File: src/rtl/wb_regfile_pkg.sv
// Shared constants and helpers for the write-back stage and register file.
// Holds the WB control-bus bit positions, default widths and the write-back data select.
package wb_regfile_pkg;

  localparam int REG_DATA_W  = 32;
  localparam int REG_ADDR_W  = 5;
  localparam int REG_ZERO    = 0;

  // Bit positions inside the 2-bit WB control bus latched in MEM/WB
  localparam int WB_REGWRITE = 0;
  localparam int WB_MEMTOREG = 1;

  // Load data wins over the ALU result when MemToReg is set
  function automatic logic [REG_DATA_W-1:0] wb_select(
    input logic                  mem_to_reg,
    input logic [REG_DATA_W-1:0] alu_val,
    input logic [REG_DATA_W-1:0] mem_val
  );
    logic [REG_DATA_W-1:0] sel;
    if (mem_to_reg) begin
      sel = mem_val;
    end else begin
      sel = alu_val;
    end
    return sel;
  endfunction

endpackage

File: src/rtl/wb_regfile_chk.sv
// Simulation-only checks for the write-back stage: RegWrite must be a known value
// whenever the block is out of reset.
module wb_regfile_chk (
  input logic clk,
  input logic reset,
  input logic reg_write
);

  // An X on RegWrite outside reset would make the commit decision unknown
  always @(posedge clk) begin
    if (!reset) begin
      a_regwrite_known: assert (!$isunknown(reg_write));
    end
  end

endmodule

File: src/rtl/wb_regfile_core.sv
// GPR array: synchronous clear, one write port, N combinational read ports with
// write-through bypass, and a bypass-free debug read port. Entry 0 always reads as zero.
module regfile_core
  import wb_regfile_pkg::*;
#(
  parameter int DATA_W = REG_DATA_W,
  parameter int ADDR_W = REG_ADDR_W,
  parameter int N_RD   = 2
) (
  input  logic                         clk,
  input  logic                         reset,
  input  logic                         we,
  input  logic [ADDR_W-1:0]            waddr,
  input  logic [DATA_W-1:0]            wdata,
  input  logic [N_RD-1:0][ADDR_W-1:0]  raddr,
  output logic [N_RD-1:0][DATA_W-1:0]  rdata,
  input  logic [ADDR_W-1:0]            dbg_addr,
  output logic [DATA_W-1:0]            dbg_data
);

  localparam int                DEPTH     = 2 ** ADDR_W;
  localparam logic [ADDR_W-1:0] ZERO_IDX  = ADDR_W'(REG_ZERO);

  logic [DATA_W-1:0] regs_r [DEPTH];
  logic              wr_ok_s;

  // Qualify the write so index 0 can never be committed, whatever the caller sends
  always_comb begin
    wr_ok_s = 1'b0;
    if (we && (waddr != ZERO_IDX)) begin
      wr_ok_s = 1'b1;
    end else begin
      wr_ok_s = 1'b0;
    end
  end

  // Array update: clear has priority; an unknown enable only ever touches the addressed entry
  always_ff @(posedge clk) begin
    if (reset) begin
      regs_r <= '{default: '0};
    end else if (wr_ok_s) begin
      regs_r[waddr] <= wdata;
    end else begin
      regs_r <= regs_r;
    end
  end

  for (genvar p = 0; p < N_RD; p++) begin : g_rd
    // One read port: zero register, then same-cycle bypass, then array contents
    always_comb begin
      rdata[p] = '0;
      if (raddr[p] == ZERO_IDX) begin
        rdata[p] = '0;
      end else if (wr_ok_s && (raddr[p] == waddr)) begin
        rdata[p] = wdata;
      end else begin
        rdata[p] = regs_r[raddr[p]];
      end
    end
  end

  // Debug port sees committed contents only, so a pending write shows up next cycle
  always_comb begin
    dbg_data = '0;
    if (dbg_addr == ZERO_IDX) begin
      dbg_data = '0;
    end else begin
      dbg_data = regs_r[dbg_addr];
    end
  end

endmodule

File: src/rtl/wb_regfile.sv
// Write-back stage: picks ALU or load data, qualifies the register write, commits it to
// the GPR array and exports the committed write to forwarding and the ID read ports.
module wb_regfile
  import wb_regfile_pkg::*;
#(
  parameter int DATA_W = REG_DATA_W,
  parameter int ADDR_W = REG_ADDR_W
) (
  input  logic              clk,
  input  logic              reset,
  input  logic [1:0]        WB_WB,
  input  logic [DATA_W-1:0] WB_ALUout,
  input  logic [DATA_W-1:0] WB_MEMout,
  input  logic [ADDR_W-1:0] WB_rd_or_rt,
  input  logic [ADDR_W-1:0] ID_rs,
  input  logic [ADDR_W-1:0] ID_rt,
  output logic [DATA_W-1:0] ID_rs_data,
  output logic [DATA_W-1:0] ID_rt_data,
  output logic              WB_we,
  output logic [ADDR_W-1:0] WB_waddr,
  output logic [DATA_W-1:0] WB_wdata,
  input  logic [ADDR_W-1:0] dbg_addr,
  output logic [DATA_W-1:0] dbg_data
);

  logic                      wb_we_s;
  logic [DATA_W-1:0]         wb_wdata_s;
  logic [1:0][ADDR_W-1:0]    raddr_s;
  logic [1:0][DATA_W-1:0]    rdata_s;

  // Write-back select and write qualification; reset suppresses the write and the bypass
  always_comb begin
    wb_wdata_s = wb_select(WB_WB[WB_MEMTOREG], WB_ALUout, WB_MEMout);
    wb_we_s    = 1'b0;
    if (WB_WB[WB_REGWRITE] && (WB_rd_or_rt != ADDR_W'(REG_ZERO)) && !reset) begin
      wb_we_s = 1'b1;
    end else begin
      wb_we_s = 1'b0;
    end
  end

  assign raddr_s    = {ID_rt, ID_rs};
  assign ID_rs_data = rdata_s[0];
  assign ID_rt_data = rdata_s[1];
  assign WB_we      = wb_we_s;
  assign WB_waddr   = WB_rd_or_rt;
  assign WB_wdata   = wb_wdata_s;

  regfile_core #(
    .DATA_W (DATA_W),
    .ADDR_W (ADDR_W),
    .N_RD   (2)
  ) u_core (
    .clk      (clk),
    .reset    (reset),
    .we       (wb_we_s),
    .waddr    (WB_rd_or_rt),
    .wdata    (wb_wdata_s),
    .raddr    (raddr_s),
    .rdata    (rdata_s),
    .dbg_addr (dbg_addr),
    .dbg_data (dbg_data)
  );

  wb_regfile_chk u_chk (
    .clk       (clk),
    .reset     (reset),
    .reg_write (WB_WB[WB_REGWRITE])
  );

endmodule
File: config.mk
export PLATFORM = ihp-sg13g2
export DESIGN_NAME = wb_regfile
export DESIGN_NICKNAME = d
export VERILOG_FILES = /design/src/rtl/wb_regfile_pkg.sv /design/src/rtl/wb_regfile_chk.sv /design/src/rtl/wb_regfile_core.sv /design/src/rtl/wb_regfile.sv
export SDC_FILE = /design/constraint.sdc
export NUM_CORES = 2
export LEC_CHECK = 0
export BUFFER_PORTS_ARGS = -buffer_cell sg13g2_buf_1
export CELL_PAD_IN_SITES_DETAIL_PLACEMENT = 1
export CELL_PAD_IN_SITES_GLOBAL_PLACEMENT = 2
export CORE_ASPECT_RATIO = 0.5
export CORE_MARGIN = 20
export CORE_UTILIZATION = 40
export CTS_CLUSTER_SIZE = 7
export DETAILED_ROUTE_END_ITERATION = 7
export PLACE_DENSITY = 0.85
export SYNTH_ARGS = -nofsm -noshare
export SYNTH_HDL_FRONTEND = slang
export SYNTH_SLANG_ARGS = --single-unit
File: constraint.sdc
create_clock -name clk -period 1.3 [get_ports clk]
set_input_delay 0.065 -clock clk [delete_from_list [all_inputs] [get_ports clk]]
set_output_delay 0.065 -clock clk [all_outputs]
set_load 0.03 [all_outputs]
# Word level (Yosys, flattened, before mapping)
# Cells that the tools add are included.
[totals] register_bits=1024 latchBits=0 ram_bits=0 rom_bits=0 word_cells=74 memories=0
[op_classes] add_sub_neg=0 n_mul=0 div_mod_pow=0 n_lt_le_gt_ge=5 n_eq_ne=2 shift=0 muxes=20 bitwise=4 n_reduce_logical=11
[op_table] op="$bwmux 1024" n=1
[op_table] op="$bmux 32 s5" n=3
[op_table] op="$mux 32" n=13
[op_table] op="$demux 32 s5" n=1
[op_table] op="$ge 6x6->1 const B" n=4
[op_table] op="$not 5->6" n=4
[op_table] op="$logic_not 5->1" n=3
[op_table] op="$eq 5x5->1" n=2
[op_table] op="$logic_and 1x1->1" n=6
[op_table] op="$lt 6x1->1 const B" n=1
[op_table] op="$reduce_bool 5->1" n=1
[op_table] op="$mux 1" n=2
[op_table] op="$logic_not 1->1" n=1

# Depth between registers and ports, before layout
[logic_depth] ltp_word=9 ltp_mapped=11 mapped_depth_nobuf=6

# Hierarchy
# Synthesis repeated with hierarchy kept, for this count alone.
[unflattened] cells_unflattened=7828 hier_area_um2=131788.0
[modules_own_cells] module="regfile_core" n_inst=1 cells_each=7783 area_each_um2=130951.6 seq_area_each_um2=48596.9
[modules_own_cells] module="wb_regfile" n_inst=1 cells_each=45 area_each_um2=836.4 seq_area_each_um2=0.0

# Worst setup path after synthesis
# No wires, ideal clock.
[synth_timing] path_kind="input to output" from="in ID_rs[0]" to="out ID_rs_data[17]" arrival_ns=1.090 t_required_ns=1.235 slack_ns=0.145 path_stages=8 path_buffers=4 cell_sequence="buf_8 -> buf_16 -> buf_8 -> buf_8 -> mux4_1 -> mux2_1 -> a221oi_1 -> a21oi_1"
[synth_via] elab_chain_cells=6 word_cells_on_any_way=9
[synth_rtl] item="start: declaration" line="wb_regfile.sv:15" source="input logic [ADDR_W-1:0] ID_rs,"
[synth_rtl] item="$not 5->6 (not written as such)" line="wb_regfile_core.sv:57" source="rdata[p] = regs_r[raddr[p]];"
[synth_rtl] item="$bmux 32 s5" line="wb_regfile_core.sv:57"
[synth_rtl] item="$mux 32 (not written as such) (2 in series)" line="wb_regfile_core.sv:57"
[synth_rtl] item="$mux 32" line="wb_regfile_core.sv:54" source="end else if (wr_ok_s && (raddr[p] == waddr)) begin"
[synth_rtl] item="$mux 32 (*)" line="wb_regfile_core.sv:52" source="if (raddr[p] == ZERO_IDX) begin"
[synth_rtl] item="end: declaration" line="wb_regfile.sv:17" source="output logic [DATA_W-1:0] ID_rs_data,"
# Every way passes the cells marked *; elsewhere a longest branch is shown, timed or not. The select of a mux whose other input is x is not followed.

# Final worst setup path
[layout_timing] from="reg u_core.regs_r[523] (netlist name)" to="out ID_rs_data[11]"
[layout_via] elab_chain_cells=5
[layout_rtl] item="start: declaration" line="wb_regfile_core.sv:24" source="logic [DATA_W-1:0] regs_r [DEPTH];"
[layout_rtl] item="start signal: indexed assignment" line="wb_regfile_core.sv:42" source="regs_r[waddr] <= wdata;"
[layout_rtl] item="start signal: assignment" line="wb_regfile_core.sv:44" source="regs_r <= regs_r;"
[layout_rtl] item="$bmux 32 s5" line="wb_regfile_core.sv:57"
[layout_rtl] item="$mux 32 (not written as such) (2 in series)" line="wb_regfile_core.sv:57"
[layout_rtl] item="$mux 32" line="wb_regfile_core.sv:54"
[layout_rtl] item="$mux 32" line="wb_regfile_core.sv:52"
# No other way between the ends. The select of a mux whose other input is x is not followed.

==> impl_metrics.toml <==
[cells_and_area]
area_growth_pct = 24.7
final_core_util_pct = 50.5
max_flop_register = "u_core.regs_r"
fin_area_mm2 = 0.174
nFillCells = 22200
final_nets = 10200
final_cells = 10100
largest_reg_flops = 992
reg_top3 = "u_core.regs_r x992"
drive_above_1_share_pct = 27.4

[floorplan]
die_y_um = 457
core_mm2 = 0.344
start_util_pct = 40.5
dieArea_mm2 = 0.400
taps = 0
top_level_ports = 222
row_count = 109
dieWidth_um = 874

[route]
drtAntennaViolNets = 0
dr_total_vias = 72200
dr.first_iter.drc_count = 7239
wirelength_um = 533000
viasPerCell = 7.15
avgRoutedWirePerCell_um = 52.8
route.detailed.drc = 0
dr.pass1.iters = 8

[sta]
finClkSkew_ns = 0
max_freq_mhz = 408
drv_fanout = 1
hold-worst-slack_ns = 0.0934
tightestPinTransition_ns = 0.783
setup_viol_count_final = 104
slew_headroom_pct = 68.8
grt_setup_unrepaired = "yes"
final_max_slew_viol_count = 0
setup_ws_ns = -1.15
hold_viol = 0
finalWorstPathRequiredPeriod_ns = 2.45
fin_crit_sh_pct = 189

[worst_setup_path]
max_stage_delay_ns = 0.63
worstPathCellList = "buf_8, mux4_1, a221oi_1, buf_8, a21o_1, o21ai_1, buf_8, buf_8"
crit_fanout = 2
arrival_ns = 2.39
endpoint_kind = "output pin"
critPathMostFrequentCell = "buf_8"
crit_required_ns = 1.24
worstSetupPathType = "reg -> out"
cp.buffers_inverters = 4
slowest_stage = "a221oi_1"
critPathLaunchType = "register"
crit_family = "compound AO/OA/AOI/OAI gates"

[synthesis]
syn-cell-area_mm2 = 0.139
ys_ff_latch = 992
synth_warnings = 1
synthDistinctLibCells = 42
synth_cells = 7970
avgSynthCellArea_um2 = 17.5
synth_top_area_cell = "dfrbpq_1"
synth_flop_cell = "dfrbpq_1"
yosysTopAreaCellShare_pct = 34.9
netlist_top_cells_area = "dfrbpq_1, mux4_1, nor2_1"
ys_seq_area_share_pct = 34.9

[cts]
h-tree-depth = 5
numClockSinks = 992
clk_latency_ns = 0.44
clockBufferDepth = 4
cts_tree = "done"
clkTransAtPathRegs_ns = 0.02
numCtsBuffers = 191
cts-root-buf = "buf_16"

[global_route]
grt_use_metal3_pct = 27.2
grt_max_degree = 17
grt_busiest_layer = "Metal2"
grt_util_all_layers_pct = 16.3
antenna_found_initial = 5
globalRoutemetal4Util_pct = 2.34
first_global_vias = 69600
grt_overflow = 0
grt_pass1_wl_um = 708000
grt_util_metal2_pct = 36.4

[power_and_ir_drop]
p_leak_uw = 11.1
power-per-cell-area_mw_per_mm2 = 505
ir_worst_vdd_mv = 21.3

[status]
violations = "fanout limit, setup timing"
status = "finished with violations"

[placed_design]
dpl_cell_area_mm2 = 0.159
hpwl_um = 411000
gp_congestion = 0.579
port_buffers = 221
place_inst = 9724

[min_path]
hold_class = "in -> reg"

[flow_run]
cap_viol_max_count = 0
==> cell families (layout without fill, tap and decap cells) <==
kind of cell	after synthesis	after routing	share of synthesized area [%]
AOI/OAI and AO/OA	526	526	4.09
xor gates and xnor gates	10	10	0.104
buffers and inverters	1920	3050	16.3
DFF	992	992	34.9
muxes	945	945	21.6
other	1	995	0.00521
and+or+nand+nor	3576	3576	23.0
==> where the power goes <==
| group | internal [uW] | switching [uW] |
|---|---|---|
| clock | 22900 | 11700 |
| combinational | 5350 | 5730 |
| sequential | 41700 | 140 |
| total | 70000 | 17600 |
==> placed cells by master (no fill, tap or decap), drive strengths merged <==
cell and n:
nand2 103, buf 2962, antennanp 3, and3 3
nor3 1036, nand2b 117, a21oi 95, xor2 7
dlygate4sd3 24, and4 2, mux4 649, nor4 35
nand3 35, xnor2 3, or2 23, dfrbpq 992
nor2b 44, a22oi 107, nand3b 1, a221oi 125
or4 3, tiehi 992, or3 2, nor2 2119
mux2 296, a21o 11, o21ai 188, and2 45
inv 64, nand4 8
==> synthesized netlist by cell type (all sizes together), types with 2 or more instances <==
master	instances
or3	2
nor3	1036
mux2	296
dfrbpq	992
and4	2
a21oi	95
buf	1857
a221oi	125
xnor2	3
nor4	35
or2	23
a21o	11
nor2b	44
nand2	103
o21ai	188
xor2	7
nand3	35
or4	3
inv	63
and3	3
a22oi	107
nand4	8
nor2	2119
mux4	649
nand2b	117
and2	45
==> worst min-delay path: cells and delay by family <==
family / cells / cell delay (ns)
muxes: 1 / 0.13
and+or+nand+nor: 2 / 0.12
buffers and inverters: 2 / 0.16
==> what timing repair did <==
| item | CTS | global route |
|---|---|---|
| hold buffers | 24 | 2 |
| setup buffers | 113 | 75 |
| gates resized for setup | 631 | 227 |
| endpoints found under the hold margin | 30 | 1 |
| endpoints found under the setup margin | 96 | 110 |
| pin swaps | 152 | 133 |
==> area by class of cell <==
class	instances	area [um^2]	share of cell area (%)
flip-flops and latches	992	49000	28.3
clock buffers	205	9300	5.36
multi-input cells	5057	68700	39.6
inverters	63	359	0.207
tie cells	992	7200	4.15
clock inverters	1	7.26	0.00418
diodes	3	16.3	0.00941
repair buffers	2781	38900	22.4
==> final timing paths <==
| path | start | endpoint | slack, ns | cells after the start |
|---|---|---|---|---|
| hold / removal | WB_ALUout[3] | u_core.regs_r[611] | 0.09 | 5 |
| setup reg to reg | u_core.regs_r[863] | u_core.regs_r[863] | 0.42 | 8 |
| setup / recovery | u_core.regs_r[523] | ID_rs_data[11] | -1.15 | 8 |
| hold reg to reg | u_core.regs_r[945] | u_core.regs_r[945] | 0.34 | 2 |
==> layer usage <==
metal	part of all wire [%]	vias to the layer above	wire length [um]
Metal1	-	31500	-
Metal2	44	35800	237000
Metal3	45	4583	242000
Metal4	9.0	258	48000
Metal5	1.1	-	5700
==> stage by stage <==
| step | power, uW | setup WS (ns) | TNS [ns] |
|---|---|---|---|
| 4_1_cts | 86700 | -1.24 | -53.14 |
| 3_5_place_dp | 52500 | -1.05 | -244.14 |
| 5_1_grt | 88700 | -1.31 | -57.02 |
| 2_1_floorplan | 48200 | 0.145 | 0 |
| 6_report | 87600 | -1.15 | -42.66 |
| 3_3_place_gp | 52400 | -1.03 | -227.41 |
Note: power is estimated with default switching activity, not from simulation.
